<file path="config.mk">
export PLATFORM = ihp-sg13g2
export DESIGN_NAME = led_blink_ctrl
export DESIGN_NICKNAME = d
export VERILOG_FILES = /design/src/rtl/led_blink_ctrl.sv
export SDC_FILE = /design/constraint.sdc
export NUM_CORES = 1
export LEC_CHECK = 0
export ABC_CLOCK_PERIOD_IN_PS = 2100
export BUFFER_PORTS_ARGS = -buffer_cell sg13g2_buf_2
export CAP_MARGIN = 20
export CORE_MARGIN = 35
export CORE_UTILIZATION = 50
export CTS_CLUSTER_DIAMETER = 50
export DETAILED_ROUTE_END_ITERATION = 8
export PLACE_DENSITY = 0.78
export SETUP_SLACK_MARGIN = 0.1
export SLEW_MARGIN = 20
export SYNTH_ARGS = -nofsm -noshare
export SYNTH_HDL_FRONTEND = slang
export SYNTH_SLANG_ARGS = --single-unit
</file>
<file path="constraint.sdc">
create_clock -name CLK -period 2.1 [get_ports CLK]
set_clock_uncertainty 0.2 [all_clocks]
set_input_delay 0.21 -clock CLK [delete_from_list [all_inputs] [get_ports CLK]]
set_output_delay 0.21 -clock CLK [all_outputs]
set_load 0.005 [all_outputs]
</file>
<file path="src/rtl/led_blink_ctrl.sv">
// Multi-channel LED driver: programmable prescaler, shared blink toggle and shared PWM counter.
// Optional build macro LED_ACTIVE_LOW_EN inverts the LED register (stores/drives ~next, resets to all ones).
module led_blink_ctrl #(
    parameter int WIDTH    = 22,
    parameter int NCH      = 4,
    parameter int PWM_BITS = 8
) (
    input  logic                    CLK,
    input  logic                    RESET,
    input  logic                    EN,
    input  logic [WIDTH-1:0]        DIV,
    input  logic [2*NCH-1:0]        MODE,
    input  logic [PWM_BITS*NCH-1:0] DUTY,
    output logic [NCH-1:0]          LED,
    output logic                    TICK,
    output logic [WIDTH-1:0]        COUNT
);

    localparam logic [1:0] MODE_OFF   = 2'b00;
    localparam logic [1:0] MODE_ON    = 2'b01;
    localparam logic [1:0] MODE_BLINK = 2'b10;
    localparam logic [1:0] MODE_PWM   = 2'b11;

`ifdef LED_ACTIVE_LOW_EN
    localparam logic [NCH-1:0] LED_RST = '1;
`else
    localparam logic [NCH-1:0] LED_RST = '0;
`endif

    logic [WIDTH-1:0]    cnt_q, cnt_d;
    logic                blink_q, blink_d;
    logic [PWM_BITS-1:0] pwm_cnt_q, pwm_cnt_d;
    logic                tick_q, tick_d;
    logic [NCH-1:0]      led_q, led_d, led_drive;
    logic                wrap;

    // The >= compare lets a lowered DIV force an immediate wrap instead of running to 2^WIDTH.
    always_comb begin
        wrap      = (cnt_q >= DIV);
        cnt_d     = cnt_q;
        blink_d   = blink_q;
        pwm_cnt_d = pwm_cnt_q;
        tick_d    = 1'b0;
        if (EN) begin
            if (wrap) begin
                cnt_d   = '0;
                blink_d = ~blink_q;
                tick_d  = 1'b1;
            end else begin
                cnt_d = cnt_q + WIDTH'(1);
            end
            pwm_cnt_d = pwm_cnt_q + PWM_BITS'(1);
        end
    end

    always_comb begin
        led_d = '0;
        for (int i = 0; i < NCH; i++) begin
            case (MODE[2*i +: 2])
                MODE_OFF:   led_d[i] = 1'b0;
                MODE_ON:    led_d[i] = 1'b1;
                MODE_BLINK: led_d[i] = blink_q;
                MODE_PWM:   led_d[i] = (pwm_cnt_q < DUTY[PWM_BITS*i +: PWM_BITS]);
                default:    led_d[i] = 1'b0;
            endcase
        end
    end

`ifdef LED_ACTIVE_LOW_EN
    assign led_drive = ~led_d;
`else
    assign led_drive = led_d;
`endif

    always_ff @(posedge CLK) begin
        if (RESET) begin
            cnt_q     <= '0;
            blink_q   <= 1'b0;
            pwm_cnt_q <= '0;
            tick_q    <= 1'b0;
            led_q     <= LED_RST;
        end else begin
            cnt_q     <= cnt_d;
            blink_q   <= blink_d;
            pwm_cnt_q <= pwm_cnt_d;
            tick_q    <= tick_d;
            led_q     <= led_drive;
        end
    end

    assign LED   = led_q;
    assign TICK  = tick_q;
    assign COUNT = cnt_q;

endmodule

</file>
<file path="ihp-sg13g2_excerpts/config.mk">
# Excerpt of ihp-sg13g2/config.mk
# The design's config.mk overrides what is set with ?=.
export DONT_USE_CELLS += \
sg13g2_lgcp_1 \
sg13g2_sighold \
sg13g2_slgcp_1 \
sg13g2_dfrbp_2
export IO_PLACER_V ?= Metal2
export IO_PLACER_H ?= Metal3
export MIN_ROUTING_LAYER    ?= Metal2
export MAX_ROUTING_LAYER    ?= Metal5
</file>
<file path="ihp-sg13g2_excerpts/tech.lef">
# Excerpt of ihp-sg13g2/lef/sg13g2_tech.lef
LAYER Metal2
  TYPE ROUTING ;
  DIRECTION VERTICAL ;
  PITCH 0.48 ;
  WIDTH 0.20 ;
END Metal2
LAYER Metal3
  TYPE ROUTING ;
  DIRECTION HORIZONTAL ;
  PITCH 0.42 ;
  WIDTH 0.20 ;
END Metal3
LAYER Metal4
  TYPE ROUTING ;
  DIRECTION VERTICAL ;
  PITCH 0.48 ;
  WIDTH 0.20 ;
END Metal4
LAYER Metal5
  TYPE ROUTING ;
  DIRECTION HORIZONTAL ;
  PITCH 0.42 ;
  WIDTH 0.20 ;
END Metal5
# Excerpt of ihp-sg13g2/lef/sg13g2_stdcell.lef
SITE CoreSite
  CLASS CORE ;
  SIZE 0.48 BY 3.78 ;
END CoreSite
</file>
<file path="ihp-sg13g2_excerpts/setRC.tcl">
# Excerpt of ihp-sg13g2/setRC.tcl
# Resistance in kohm and capacitance in pF, per um of wire. Final timing uses extracted values instead.
set_layer_rc -layer Metal2 -resistance 2.53519E-03 -capacitance 1.69121E-04
set_layer_rc -layer Metal3 -resistance 1.54329E-03 -capacitance 1.82832E-04
set_layer_rc -layer Metal4 -resistance 6.31424E-04 -capacitance 1.66454E-04
set_layer_rc -layer Metal5 -resistance 6.84051E-04 -capacitance 8.57431E-05
set_wire_rc -signal -resistance 2.07259E-03 -capacitance 1.73072E-04
set_wire_rc -clock -resistance 2.48603E-03 -capacitance 1.44812E-04
</file>
<file path="ihp-sg13g2_excerpts/cells.lib">
/* Excerpt of the cell library that the flow read, with its values unchanged. It holds, for a
   selection of cell families, the type with the most total area after synthesis of the first run.
   It also covers part of the worst setup path after layout of the first run. Some of that path's
   arcs have their delay table, in full. The other tables are samples, cut to their first index
   points. Other cells, attributes and tables are omitted. */
/* ihp-sg13g2/lib/sg13g2_stdcell_typ_1p20V_25C.lib */
library (sg13g2_stdcell_typ_1p20V_25C) {
  delay_model : table_lookup;
  capacitive_load_unit (1,pf);
  leakage_power_unit : "1pW";
  time_unit : "1ns";
  voltage_unit : "1V";
  nom_temperature : 25;
  nom_voltage : 1.2;
  operating_conditions (sg13g2_stdcell_typ_1p20V_25C) {
    process : 1;
    temperature : 25;
    voltage : 1.2;
  }
  power_lut_template (POWER_7x7ds1) {
    variable_1 : input_transition_time;
    variable_2 : total_output_net_capacitance;
  }
  lu_table_template (TIMING_DELAY_7x7ds1) {
    variable_1 : input_net_transition;
    variable_2 : total_output_net_capacitance;
  }
  power_lut_template (passive_POWER_7x1ds1) {
    variable_1 : input_transition_time;
  }
  cell (sg13g2_a221oi_1) {
    area : 14.5152;
    cell_leakage_power : 157.856;
    pin (Y) {
      direction : "output";
      function : "!((A1*A2)+(B1*B2)+C1)";
    }
    pin (A1) {
      direction : "input";
      capacitance : 0.00296655;
    }
    pin (A2) {
      direction : "input";
      capacitance : 0.00300247;
    }
    pin (B1) {
      direction : "input";
      capacitance : 0.00292453;
    }
    pin (B2) {
      direction : "input";
      capacitance : 0.00302059;
    }
    pin (C1) {
      direction : "input";
      capacitance : 0.0028559;
    }
  }
  cell (sg13g2_and3_1) {
    area : 12.7008;
    pin (X) {
      direction : "output";
      function : "(A*B*C)";
      timing () {
        related_pin : "C";
        timing_sense : positive_unate;
        timing_type : combinational;
        cell_rise (TIMING_DELAY_7x7ds1) {
          index_1 ("0.0186, 0.0966, 0.174, 0.3294, 0.6408, 1.263, 2.5074");
          index_2 ("0.001, 0.0234, 0.039, 0.0648, 0.108, 0.18, 0.3");
          values ( \
            "0.102966, 0.178324, 0.22243, 0.294124, 0.413739, 0.612853, 0.944214", \
            "0.132, 0.208011, 0.252019, 0.323793, 0.443281, 0.642261, 0.973695", \
            "0.152779, 0.230248, 0.274508, 0.346346, 0.466001, 0.665074, 0.997022", \
            "0.18448, 0.264937, 0.309197, 0.381143, 0.500783, 0.699853, 1.03113", \
            "0.230182, 0.31692, 0.361601, 0.433694, 0.553215, 0.752401, 1.08406", \
            "0.288852, 0.39, 0.4359, 0.508476, 0.62829, 0.827051, 1.15799", \
            "0.366046, 0.489932, 0.541633, 0.617824, 0.73948, 0.938305, 1.27002" \
          );
        }
      }
    }
    pin (A) {
      direction : "input";
      capacitance : 0.00253572;
    }
    pin (B) {
      direction : "input";
      capacitance : 0.00251441;
    }
    pin (C) {
      direction : "input";
      capacitance : 0.00252248;
    }
  }
  cell (sg13g2_dfrbpq_1) {
    area : 48.9888;
    cell_leakage_power : 510.516;
    pin (Q) {
      direction : "output";
      function : "IQ";
    }
    pin (CLK) {
      direction : "input";
      capacitance : 0.00276968;
      internal_power () {
        rise_power (passive_POWER_7x1ds1) {
          index_1 ("0.0186, 0.0966, 0.174");
          values ( \
            "0.0110468, 0.0106605, 0.0106869" \
          );
        }
      }
    }
    pin (D) {
      direction : "input";
      capacitance : 0.00141962;
    }
    pin (RESET_B) {
      direction : "input";
      capacitance : 0.00508666;
    }
    ff (IQ,IQN) {
      clear : "RESET_B'";
      clocked_on : "CLK";
      next_state : "D";
    }
  }
  cell (sg13g2_nand2b_1) {
    area : 9.072;
    cell_leakage_power : 128.618;
    pin (Y) {
      direction : "output";
      function : "!(!A_N*B)";
    }
    pin (A_N) {
      direction : "input";
      capacitance : 0.00224218;
    }
    pin (B) {
      direction : "input";
      capacitance : 0.00302537;
    }
  }
  cell (sg13g2_nand3_1) {
    area : 9.072;
    pin (Y) {
      direction : "output";
      function : "!(A*B*C)";
      timing () {
        related_pin : "C";
        timing_sense : negative_unate;
        timing_type : combinational;
        cell_fall (TIMING_DELAY_7x7ds1) {
          index_1 ("0.0186, 0.0966, 0.174, 0.3294, 0.6408, 1.263, 2.5074");
          index_2 ("0.001, 0.0234, 0.039, 0.0648, 0.108, 0.18, 0.3");
          values ( \
            "0.0571511, 0.192513, 0.285443, 0.439264, 0.696317, 1.12471, 1.839", \
            "0.0828929, 0.223763, 0.317191, 0.471129, 0.728545, 1.15743, 1.87152", \
            "0.099889, 0.250183, 0.344842, 0.499122, 0.756678, 1.18554, 1.8998", \
            "0.123249, 0.295429, 0.395541, 0.55316, 0.811579, 1.24064, 1.95658", \
            "0.153729, 0.37037, 0.482429, 0.65214, 0.919915, 1.35218, 2.06685", \
            "0.191117, 0.4857, 0.621321, 0.817591, 1.11162, 1.56554, 2.29138", \
            "0.248953, 0.650458, 0.832689, 1.07665, 1.42319, 1.93123, 2.70611" \
          );
        }
      }
    }
    pin (A) {
      direction : "input";
      capacitance : 0.00287977;
    }
    pin (B) {
      direction : "input";
      capacitance : 0.00300949;
    }
    pin (C) {
      direction : "input";
      capacitance : 0.00297917;
    }
  }
  cell (sg13g2_nor2_1) {
    area : 7.2576;
    cell_leakage_power : 82.9235;
    pin (Y) {
      direction : "output";
      function : "!(A+B)";
    }
    pin (A) {
      direction : "input";
      capacitance : 0.00304068;
    }
    pin (B) {
      direction : "input";
      capacitance : 0.00291906;
    }
  }
  cell (sg13g2_nor4_2) {
    area : 21.7728;
    pin (Y) {
      direction : "output";
      function : "!(A+B+C+D)";
      timing () {
        related_pin : "C";
        timing_sense : negative_unate;
        timing_type : combinational;
        cell_rise (TIMING_DELAY_7x7ds1) {
          index_1 ("0.0186, 0.0966, 0.174, 0.3294, 0.6408, 1.263, 2.5074");
          index_2 ("0.001, 0.0468, 0.078, 0.1296, 0.216, 0.36, 0.6");
          values ( \
            "0.0914896, 0.366506, 0.550948, 0.855455, 1.36546, 2.2153, 3.6316", \
            "0.115165, 0.392629, 0.577629, 0.883228, 1.39341, 2.24354, 3.6603", \
            "0.13108, 0.416917, 0.602156, 0.908036, 1.41844, 2.26848, 3.6865", \
            "0.153907, 0.466131, 0.653109, 0.959166, 1.47017, 2.32141, 3.73868", \
            "0.184139, 0.555214, 0.753106, 1.06475, 1.57717, 2.42881, 3.84633", \
            "0.230443, 0.693614, 0.92144, 1.25852, 1.78741, 2.64101, 4.05772", \
            "0.308915, 0.898428, 1.17894, 1.57503, 2.16212, 3.05847, 4.48963" \
          );
        }
      }
    }
    pin (A) {
      direction : "input";
      capacitance : 0.00575888;
    }
    pin (B) {
      direction : "input";
      capacitance : 0.00571716;
    }
    pin (C) {
      direction : "input";
      capacitance : 0.00567206;
    }
    pin (D) {
      direction : "input";
      capacitance : 0.00553397;
    }
  }
  cell (sg13g2_xnor2_1) {
    area : 14.5152;
    cell_leakage_power : 194.767;
    pin (Y) {
      direction : "output";
      function : "!(A^B)";
      internal_power () {
        related_pin : "B";
        rise_power (POWER_7x7ds1) {
          index_1 ("0.0186, 0.0966, 0.174");
          index_2 ("0.001, 0.0234, 0.039");
          values ( \
            "0.00795466, 0.0079216, 0.00774113", \
            "0.00761747, 0.00777512, 0.00773681", \
            "0.00762305, 0.00778906, 0.00773407" \
          );
        }
      }
    }
    pin (A) {
      direction : "input";
      capacitance : 0.00562179;
    }
    pin (B) {
      direction : "input";
      capacitance : 0.00508831;
    }
  }
}
</file>
# Yosys cells after proc, flatten, opt, wreduce, memory -nomap -nowiden

Index checks and enable logic that the tools add are counted.

Register bits after elaboration: 36
Output and inout bits: 27
Logic and storage cells: 38

Add/subtract/negate cells: 2
Magnitude comparators: 5
Equal/unequal tests: 12
Muxes and demuxes: 6
Bitwise logic cells: 2
Reduce and logical (&&, ||, !) cells: 6

Operator list:

| cell                                                                  | number |
|---|---|
| 8-bit < comparator                                                    | 4 |
| 22-bit by 1-bit adder with 22-bit output, second input constant       | 1 |
| 22-bit >= comparator                                                  | 1 |
| 22-bit two-way mux                                                    | 1 |
| 2-bit equality test, second input constant                            | 8 |
| 1-bit one-hot mux with 4 select lines                                 | 4 |
| 8-bit by 1-bit adder with 8-bit output, second input constant         | 1 |
| 2-bit by 1-bit equality test with 1-bit output, second input constant | 4 |
| 2-bit zero test                                                       | 4 |
| 1-bit inverter                                                        | 2 |
| 2-bit AND reduction                                                   | 1 |
| 2-bit OR reduction                                                    | 1 |
| 1-bit two-way mux                                                     | 1 |

# Logic depth before layout (Yosys ltp)

Gate-level depths: netlist of the first run.

Depth in word-level cells: 2
Depth in mapped cells: 8

# Worst setup path after synthesis of the first run

No wires, ideal clock.

Kind: register -> register
Start: register cnt_q[0] (netlist: COUNT[0])
End: register cnt_q[18] (netlist: COUNT[18])
Setup time: 0.120 ns
Arrival time: 1.261 ns
Required time: 1.780 ns
Slack: 0.519 ns
Cell stages (with the launch flop): 8
Path buffers: 0
Clock period less this slack: 1.581 ns
Cell sequence: dfrbpq_1 nand4_1 nor4_2 and3_1 and2_2 nand3_1 xor2_1 nor2_2

Cells in the longest elaborated chain, start to end: 2
Elaborated cells on any way between the ends: 3
Classes of those cells: add/sub: 1; order compare: 1; mux: 1

RTL lines:

| element                                                                          | RTL line | text |
|---|---|---|
| start: declaration                                                               | 30       | `logic [WIDTH-1:0] cnt_q, cnt_d;` |
| start signal: assignment                                                         | 83       | `cnt_q <= cnt_d;` |
| 22-bit by 1-bit adder with 22-bit output or 22-bit >= comparator (tied branches) | 50, 39   |  |
| 22-bit two-way mux (*)                                                           | 45       | `if (wrap) begin` |

Mark *: on every way between the ends. The rest lies on a longest branch, timed or not.
A chain may end at the register's enable or synchronous reset.

# Worst setup path after layout of the first run

Ends and elaborated chain as after synthesis.

# Cells and area after synthesis of the first run, for the excerpt's cell types

Instances and area:

| cell type                     | number | area of all instances (sq um) |
|---|---|---|
| dfrbpq_1                      | 36     | 1763.6 |
| xnor2_1                       | 32     | 464.5 |
| nor2_1                        | 44     | 319.3 |
| a221oi_1                      | 15     | 217.7 |
| nand2b_1                      | 21     | 190.5 |
| nand3_1                       | 14     | 127.0 |
| and3_1                        | 3      | 38.1 |
| nor4_2                        | 1      | 21.8 |
| types not in the excerpt (20) | 175    | 1600.0 |
| total                         | 341    | 4742.6 |

# Cell delays on the worst setup path of the routed design of the first run

With extracted wires. A load is pins plus wire; the timer also models wire resistance, so a delay can differ from the table's value at that load.

Kind: register -> register
Launch clock arrival: 0.2212 ns

Arcs:

| cell type | pins   | edge in and out | input wire delay (ns) | slew at the input (ns) | fanout | output load (pF) | cell delay (ns) | arrival at the output (ns) |
|---|---|---|---|---|---|---|---|---|
| dfrbpq_1  | CLK->Q | rise->rise      | 0.0000                | 0.0394                 | 8      | 0.0341           | 0.2612          | 0.4825 |
| nand4_1   | B->Y   | rise->fall      | 0.0003                | 0.1435                 | 4      | 0.0228           | 0.2947          | 0.7775 |
| nor4_2    | C->Y   | fall->rise      | 0.0003                | 0.2789                 | 5      | 0.0294           | 0.3341          | 1.1119 |
| and3_1    | C->X   | rise->rise      | 0.0006                | 0.3117                 | 3      | 0.0132           | 0.2245          | 1.3370 |
| and2_2    | B->X   | rise->rise      | 0.0001                | 0.0733                 | 3      | 0.0146           | 0.1332          | 1.4702 |
| nand3_1   | C->Y   | rise->fall      | 0.0001                | 0.0498                 | 1      | 0.0079           | 0.1100          | 1.5803 |
| xor2_1    | B->X   | fall->fall      | 0.0001                | 0.1060                 | 1      | 0.0083           | 0.1351          | 1.7154 |
| nor2_2    | B->Y   | fall->rise      | 0.0001                | 0.0781                 | 1      | 0.0022           | 0.0509          | 1.7664 |

Arrival time: 1.7665 ns
Required time: 2.0045 ns
Slack: 0.2380 ns

==> flow_summary.toml, run 1 <==
[pwr]
p_clk_share_pct = 23.2
total_leakage_power_nw = 219
pwr-share-seq_pct = 66.6
p_comb_share_pct = 10.2
power_density_mw_per_mm2 = 233
power.net_switching_mw = 0.242
ir_worst_vdd_uv = 2250
p_int_mw = 1.18
switching_share_pct = 17.0

[critical_path]
path_max_fanout = 8
crit_chain = "nand4_1, nor4_2, and3_1, and2_2, nand3_1, xor2_1, nor2_2"
arrival_ns = 1.77
r2r_setup_slack_ns = 0.24
cp.required_ns = 2.00
worst-setup-path-type = "reg -> reg"
crit_slowest_cell = "nor4_2"
worst_setup_path_start_kind = "flop"
cp.buffers_inverters = 0
path_delay_family = "simple AND/OR/NAND/NOR gates"
end_kind = "flop"
slowest_delay_ns = 0.33

[yosys]
synthFlopType = "dfrbpq_1"
synth_area_leaders = "dfrbpq_1 (37%), xnor2_1 (9.8%), nor2_1 (6.7%), a221oi_1 (4.6%), nand2b_1 (4.0%)"
ys_seq_area_share_pct = 37.2
ys_ff_latch = 36
synth.avg_cell_area_sq_um = 13.9
ys_warn_count = 1
synthCells = 341
yosysUniqueCellTypes = 28
synth_area_sq_mm = 0.00474
synth_top_area_share_pct = 37.2
synth_top_cell_by_area = "dfrbpq_1"

[route]
vias = 2618
wl_per_cell_microns = 24.4
ant_nets = 0
top_layer = "Metal4"
drt-initial-drc-count = 100
metal3WireLength_mm = 5.42
drc = 0
wl_mm = 11.9
via_per_inst = 5.36
metal4_length_microns = 198
firstDrtPassIters = 4
metal2_length_mm = 6.29

[timing]
rsz0062_at_grt = "no"
max_freq_mhz = 537
finalCriticalPeriod_ns = 1.86
relSlewSlack_pct = 87.6
drv_slew = 0
timing.final.hold_violations = 0
worst_pin_slew_ns = 0.312
setup_violations = 0
final.setup.tns_ns = 0
fanout_violations = 0
fin_crit_sh_pct = 88.7

[clock_network]
ctsResizeCount = 0
numCtsBuffers = 9
cts_tree = "done"
cts_buffer_depth = 2
htreeDepth = 3
clk_pin_slew_ns = 0.04
root_buffer = "buf_4"
clkSinkCount = 36
clk_latency_ns = 0.23

[die]
die_y_microns = 167
taps = 0
die_w_microns = 167
start_util_pct = 51.8
io_pins = 92
coreArea_sq_mm = 0.00916
rows = 25
dieArea_sq_mm = 0.0280

[placement]
gp_congestion = 0.586
placed_cell_area_sq_mm = 0.00583
io_buffers = 91
post-dp-hpwl_mm = 10.2

[cells_and_area]
num-fill-cells = 496
multiInputGateArea_sq_mm = 0.00275
area_growth_pct = 28.3
final_nets = 551
finalInstanceArea_sq_mm = 0.00609
final-seq-area_sq_mm = 0.00176
drive_above_1_share_pct = 21.1
n_antenna_cell = 0

[worst_hold_path]
min_path_type = "in -> reg"

[grt]
grt_first_pass_wirelength_mm = 17.9
grt_use_total_pct = 5.59
overflow = 0
grt_max_degree = 9
first_global_vias = 2730
antenna_found_initial = 0

[run]
cap_violations = 0

[run_status]
status = "completed"
[cell families (layout without fill, tap and decap cells)]
family                    after synthesis  count (layout)  share of synthesized area, %
buffers and inverters                  38             150                          4.67
other                                   1              36                         0.153
DFF                                    36              36                          37.2
AOI/OAI and AO/OA                      49              49                          11.4
xor gates and xnor gates               39              39                          11.9
and+or+nand+nor                       177             177                          34.3
muxes                                   1               1                         0.383
[repair_timing]
action	4_1_cts	5_1_grt
hold buffers	5	1
hold endpoints to repair	3	1
setup buffers	0	1
endpoints found under the setup margin	0	15
[tightest hold or removal path: stages]
cell	delay, ns
buf_2	0.07
a22oi_1	0.08
nor3_1	0.05
[layer usage]
layer | vias up | GRT usage, %
Metal5 | - | 0
Metal4 | 0 | 0
Metal3 | 38 | 9.39
Metal2 | 1123 | 13.3
Metal1 | 1457 | -
[cells in the final DEF, fill, tap and decap left out, types with 15 or more instances in the layout]
cell       n
xnor2_1   32
buf_2     91
dfrbpq_1  36
nor2b_1   21
nand2b_1  21
a221oi_1  15
nor2_1    44
inv_1     34
tiehi     36
nand2_1   17
[final cells by class]
cell class / count / share of cell area, %
multi-input combinational: 266 / 45.2
sequential: 36 / 29.0
timing repair buffer: 107 / 16.4
tie: 36 / 4.29
inverter: 30 / 2.68
clock buffer: 9 / 2.15
clock inverter: 4 / 0.358
[state kept, by name (all words and copies together) (netlist names)]
register	cells
COUNT	22
pwm_cnt_q	8
LED	4
TICK	1
blink_q	1
[final timing paths]
check / from / to / cells past startpoint
hold reg to reg: COUNT[21] / COUNT[21] / 2
setup / recovery: COUNT[0] / COUNT[18] / 7
setup reg to reg: COUNT[0] / COUNT[18] / 7
hold / removal: MODE[0] / LED[0] / 3
[cell usage after synthesis (3+ instances only)]
| cell | n |
|---|---|
| a21oi_1 | 13 |
| a221oi_1 | 15 |
| a22oi_1 | 7 |
| and2_1 | 6 |
| and3_1 | 3 |
| and4_1 | 5 |
| buf_1 | 8 |
| dfrbpq_1 | 36 |
| inv_1 | 30 |
| nand2_1 | 17 |
| nand2b_1 | 21 |
| nand3_1 | 14 |
| nand3b_1 | 11 |
| nand4_1 | 5 |
| nor2_1 | 44 |
| nor2b_1 | 21 |
| nor3_1 | 10 |
| nor4_1 | 13 |
| o21ai_1 | 14 |
| or2_1 | 3 |
| xnor2_1 | 32 |
| xor2_1 | 7 |
[power groups by stage]
stage	logic, mW	registers [mW]	clock network, mW
3_3_place_gp	0.133	0.957	0
3_5_place_dp	0.137	0.957	0
4_1_cts	0.143	0.946	0.343
2_1_floorplan	0.0687	0.955	0
6_report	0.145	0.946	0.330
5_1_grt	0.161	0.946	0.368
[stage by stage]
step / util [%] / total power [mW] / instances / hold slack, ns / worst slack, ns
6_report: 66.4 / 1.42 / 488 / 0.0210 / 0.238
5_1_grt: 66.4 / 1.48 / 488 / 0.00716 / 0.116
4_1_cts: 66.2 / 1.43 / 486 / 0.00497 / 0.195
3_5_place_dp: 63.6 / 1.09 / 468 / 0.136 / 0.154
3_3_place_gp: 63.6 / 1.09 / 468 / 0.132 / 0.231
2_1_floorplan: - / 1.02 / 376 / 0.107 / 0.519
Note: power is estimated with default switching activity, not from simulation.
==> run 2: changes to the inputs <==
--- a/config.mk
+++ b/config.mk
@@ -10,8 +10,10 @@
 export CAP_MARGIN = 20
 export CORE_MARGIN = 35
 export CORE_UTILIZATION = 50
+export CTS_BUF_LIST = sg13g2_buf_4
 export CTS_CLUSTER_DIAMETER = 50
 export DETAILED_ROUTE_END_ITERATION = 8
+export MAX_ROUTING_LAYER = Metal4
 export PLACE_DENSITY = 0.78
 export SETUP_SLACK_MARGIN = 0.1
 export SLEW_MARGIN = 20
==> run 2 against run 1 <==
  * Largest cell class unchanged
  * Worst hold slack worse by 0.00073 ns
  * Sequential share of layout area stayed put
  * Global-route usage is 2.1 points higher
  * Power is 0.13% higher
  * Via count is 0.46% higher
==> flow_summary.toml, run 2 (synthesis results as in run 1) <==
[run_status]
status = "completed"

[cells_and_area]
final_nets = 551
mostFrequentLayoutCell = "buf_2"
area_growth_pct = 28.3
n_antenna_cell = 0
drive_above_1_share_pct = 21.1
layout_common_cells = "buf_2 (91), nor2_1 (44), dfrbpq_1 (36), tiehi (36), inv_1 (34)"
finalInstanceArea_sq_mm = 0.00609
final_cells = 488
largest_reg_flops = 22
utilization_pct = 66.4

[critical_path]
end_kind = "flop"
worst_setup_path_start_kind = "flop"
worst-setup-path-type = "reg -> reg"
path_max_fanout = 8
reg2reg_depth = 7
cp.required_ns = 2.00
arrival_ns = 1.77
r2r_setup_slack_ns = 0.24

[timing]
finalCriticalPeriod_ns = 1.86
drv_slew = 0
timing.final.hold_violations = 0
fanout_violations = 0
relSlewSlack_pct = 87.5
worst_pin_slew_ns = 0.312
rsz0062_at_grt = "no"
setup_violations = 0
fin_crit_sh_pct = 88.7
max_freq_mhz = 537
final.setup.tns_ns = 0

[route]
wl_mm = 11.9
drc = 0
vias = 2630
via_per_inst = 5.39
ant_nets = 0
drt-initial-drc-count = 124
firstDrtPassIters = 4
wl_per_cell_microns = 24.4

[clock_network]
clk_pin_slew_ns = 0.04
numCtsBuffers = 9
cts_tree = "done"
htreeDepth = 3
clkSinkCount = 36
root_buffer = "buf_4"
cts_buffer_depth = 2
clk_latency_ns = 0.23

[placement]
placed_cell_area_sq_mm = 0.00583
io_buffers = 91
dp.cells = 468
gp_congestion = 0.719
post-dp-hpwl_mm = 10.2

[pwr]
power_density_mw_per_mm2 = 234
total_leakage_power_nw = 219
ir_worst_vdd_uv = 2250

[run]
cap_violations = 0

[grt]
grt_first_pass_wirelength_mm = 17.9
antenna_found_initial = 0
grt_max_degree = 9
overflow = 0
grt_use_total_pct = 7.74
first_global_vias = 2738

[die]
rows = 25
taps = 0
die_w_microns = 167
die_y_microns = 167
coreArea_sq_mm = 0.00916
start_util_pct = 51.8
dieArea_sq_mm = 0.0280
io_pins = 92

[worst_hold_path]
min_path_type = "in -> reg"
hold_depth = 3
[run 2: path summary, 6_finish.rpt]
path / endpoint / start
worst min-delay path: LED[0] / MODE[0]
worst max register to register: COUNT[18] / COUNT[0]
worst max-delay path: COUNT[18] / COUNT[0]
worst min register to register: COUNT[21] / COUNT[21]
[run 2: area by class of cell]
class	instances	area (sq um)
multi-input cells	266	2750
flip-flops and latches	36	1760
inverters	30	163
clock buffers	9	131
tie cells	36	261
clock inverters	4	21.8
fillers	496	3080
repair buffers	107	996
[run 2: power by group]
part,switching [mW],internal [mW],total [mW]
sequential,0.00774,0.938,0.946
combinational,0.0673,0.0779,0.145
clock,0.169,0.163,0.332
total,0.244,1.18,1.42
[run 2: per-stage QoR]
step	power, mW	hold slack (ns)	setup slack (ns)
final	1.42	0.0203	0.237
after global routing	1.48	0.00760	0.116
after CTS	1.43	0.00497	0.195
after detailed placement	1.09	0.136	0.154
after global placement	1.09	0.132	0.231
after floorplan	1.02	0.107	0.519
[run 2: critical path, stage by stage, from the launching register on]
cell and delay [ns]:
dfrbpq_1 0.26, nand4_1 0.30, nor4_2 0.33, and3_1 0.23, and2_2 0.13, nand3_1 0.11
xor2_1 0.13, nor2_2 0.05
[run 2: timing repair]
action                                  in CTS  in global routing
endpoints found under the hold margin        3                  1
setup buffers                                0                  1
resized for setup                            0                  0
hold buffers                                 5                  1
endpoints found under the setup margin       0                 15
[run 2: metal layers]
layer / vias to the layer above / GRT usage (%) / routed length, microns / share of wire [%]
Metal5: - / - / 0 / 0
Metal4: 0 / 0 / 244 / 2.0
Metal3: 51 / 9.39 / 5430 / 46
Metal2: 1123 / 13.4 / 6230 / 52
Metal1: 1456 / - / - / -
==> run 3: changes to the inputs <==
--- a/config.mk
+++ b/config.mk
@@ -15,7 +15,7 @@
 export DETAILED_ROUTE_END_ITERATION = 8
 export MAX_ROUTING_LAYER = Metal4
 export PLACE_DENSITY = 0.78
-export SETUP_SLACK_MARGIN = 0.1
+export SETUP_SLACK_MARGIN = 0.4
 export SLEW_MARGIN = 20
 export SYNTH_ARGS = -nofsm -noshare
 export SYNTH_HDL_FRONTEND = slang
==> run 3 against run 2 <==
  * Utilization increased by 1.5 points
  * Worst setup slack improved by 0.22 ns
  * Non-clock buffer count increased by 9
  * First-iteration DRC count increased by 17%
  * Via count rose by 3.5%
==> flow_summary.toml, run 3 (synthesis results as in run 1) <==
[timing]
timing.final.hold_violations = 0
relSlewSlack_pct = 91.0
drv_slew = 0
final.setup.tns_ns = 0
setup_slack_ns = 0.454
max_freq_mhz = 608
fin_crit_sh_pct = 78.4
worst_pin_slew_ns = 0.226
finalCriticalPeriod_ns = 1.65
rsz0062_at_grt = "no"
setup_violations = 0
hold-worst-slack_ns = 0.0187
fanout_violations = 0

[placement]
placed_cell_area_sq_mm = 0.00583
post-dp-hpwl_mm = 10.2
io_buffers = 91
gp_congestion = 0.719
dp.cells = 468
dp_slack_ns = 0.154

[critical_path]
arrival_ns = 1.54
reg2reg_depth = 10
crit_start = "COUNT[16]"
worstReg2RegStart = "COUNT[16]"
worst_setup_path_start_kind = "flop"
r2r_setup_slack_ns = 0.45
rr_endpoint = "COUNT[3]"
worst-setup-path-type = "reg -> reg"
cp.required_ns = 2.00
path_max_fanout = 8
cp-endpoint = "COUNT[3]"
end_kind = "flop"

[grt]
grt_first_pass_wirelength_mm = 18.2
antenna_found_initial = 0
grt_max_degree = 9
grt_use_total_pct = 7.85
overflow = 0
first_global_vias = 2761

[cells_and_area]
final_cells = 497
utilization_pct = 67.9
drive_above_1_share_pct = 23.7
n_antenna_cell = 0
num-fill-cells = 481
final-seq-area_sq_mm = 0.00177
mostFrequentLayoutCell = "buf_2"
largest_reg_flops = 22
final_nets = 560
multiInputGateArea_sq_mm = 0.00279
area_growth_pct = 31.2
finalInstanceArea_sq_mm = 0.00622
layout_common_cells = "buf_2 (95), nor2_1 (43), tiehi (36)"

[die]
coreArea_sq_mm = 0.00916
die_y_microns = 167
dieArea_sq_mm = 0.0280
taps = 0
die_w_microns = 167
rows = 25
start_util_pct = 51.8
io_pins = 92

[route]
vias = 2722
firstDrtPassIters = 4
drt-initial-drc-count = 145
wl_mm = 12.2
wl_per_cell_microns = 24.5
via_per_inst = 5.48
drc = 0
ant_nets = 0

[pwr]
report.power.total_mw = 1.43
power_density_mw_per_mm2 = 230
total_leakage_power_nw = 214
ir_worst_vdd_uv = 2250

[clock_network]
htreeDepth = 3
clkSinkCount = 36
numCtsBuffers = 9
clk_pin_slew_ns = 0.04
root_buffer = "buf_4"
cts_tree = "done"
clk_latency_ns = 0.23
cts_buffer_depth = 2

[worst_hold_path]
hold_depth = 3
min_path_type = "in -> reg"
hold_start = "MODE[0]"

[run]
cap_violations = 0

[run_status]
status = "completed"
-- run 3: changes by cell type in the layout (fill, tap and decap cells not counted), moves of 3 or more --
| cell | previous run | this run |
|---|---|---|
| buf_2 | 91 | 95 |
| buf_1 | 10 | 14 |
| nor4_1 | 13 | 10 |
| dfrbpq_2 | 0 | 6 |
| nor4_2 | 1 | 4 |
| dfrbpq_1 | 36 | 30 |
-- run 3: layout make-up --
cell class / instances / area share (%)
multi-input cells: 266 / 44.9
inverters: 30 / 2.62
clock buffers: 9 / 2.10
repair buffers: 116 / 17.3
flip-flops and latches: 36 / 28.5
tie cells: 36 / 4.20
clock inverters: 4 / 0.350
-- run 3: timing repair --
| item | 4_1_cts | 5_1_grt |
|---|---|---|
| hold buffers | 6 | 1 |
| setup endpoints to repair | 20 | 20 |
| gates cloned | 0 | 0 |
| setup buffers | 3 | 6 |
| pin swaps | 3 | 7 |
| hold endpoints to repair | 3 | 1 |
| gates resized for setup | 0 | 13 |
-- run 3: per-layer routing --
metal	vias up	routed length [microns]	share of wire (%)	GRT usage, %
Metal1	1473	-	-	-
Metal2	1178	6310	52	13.7
Metal3	71	5490	45	9.44
Metal4	0	375	3.1	0
Metal5	-	0	0	-
-- run 3: report_power, final --
group          total, mW  switching (mW)  internal (mW)
sequential         0.946         0.00763          0.939
clock              0.333           0.170          0.163
combinational      0.148          0.0682         0.0801
total               1.43           0.246           1.18
-- run 3: worst min path at each step --
| stage | to | slack, ns |
|---|---|---|
| floorplan | COUNT[21] | 0.11 |
| global placement | COUNT[21] | 0.13 |
| detailed placement | COUNT[21] | 0.14 |
| CTS | LED[1] | 0.005 |
| global route | COUNT[1] | 0.008 |
| finish | LED[0] | 0.02 |
-- run 3: critical path: stages, from the launching register on --
cell and delay, ns:
dfrbpq_2 0.23, inv_1 0.06, a221oi_1 0.08, buf_2 0.10, nor4_2 0.19, nor4_2 0.08
o21ai_1 0.13, nand4_1 0.13, buf_2 0.12, buf_1 0.11, nor2_1 0.08
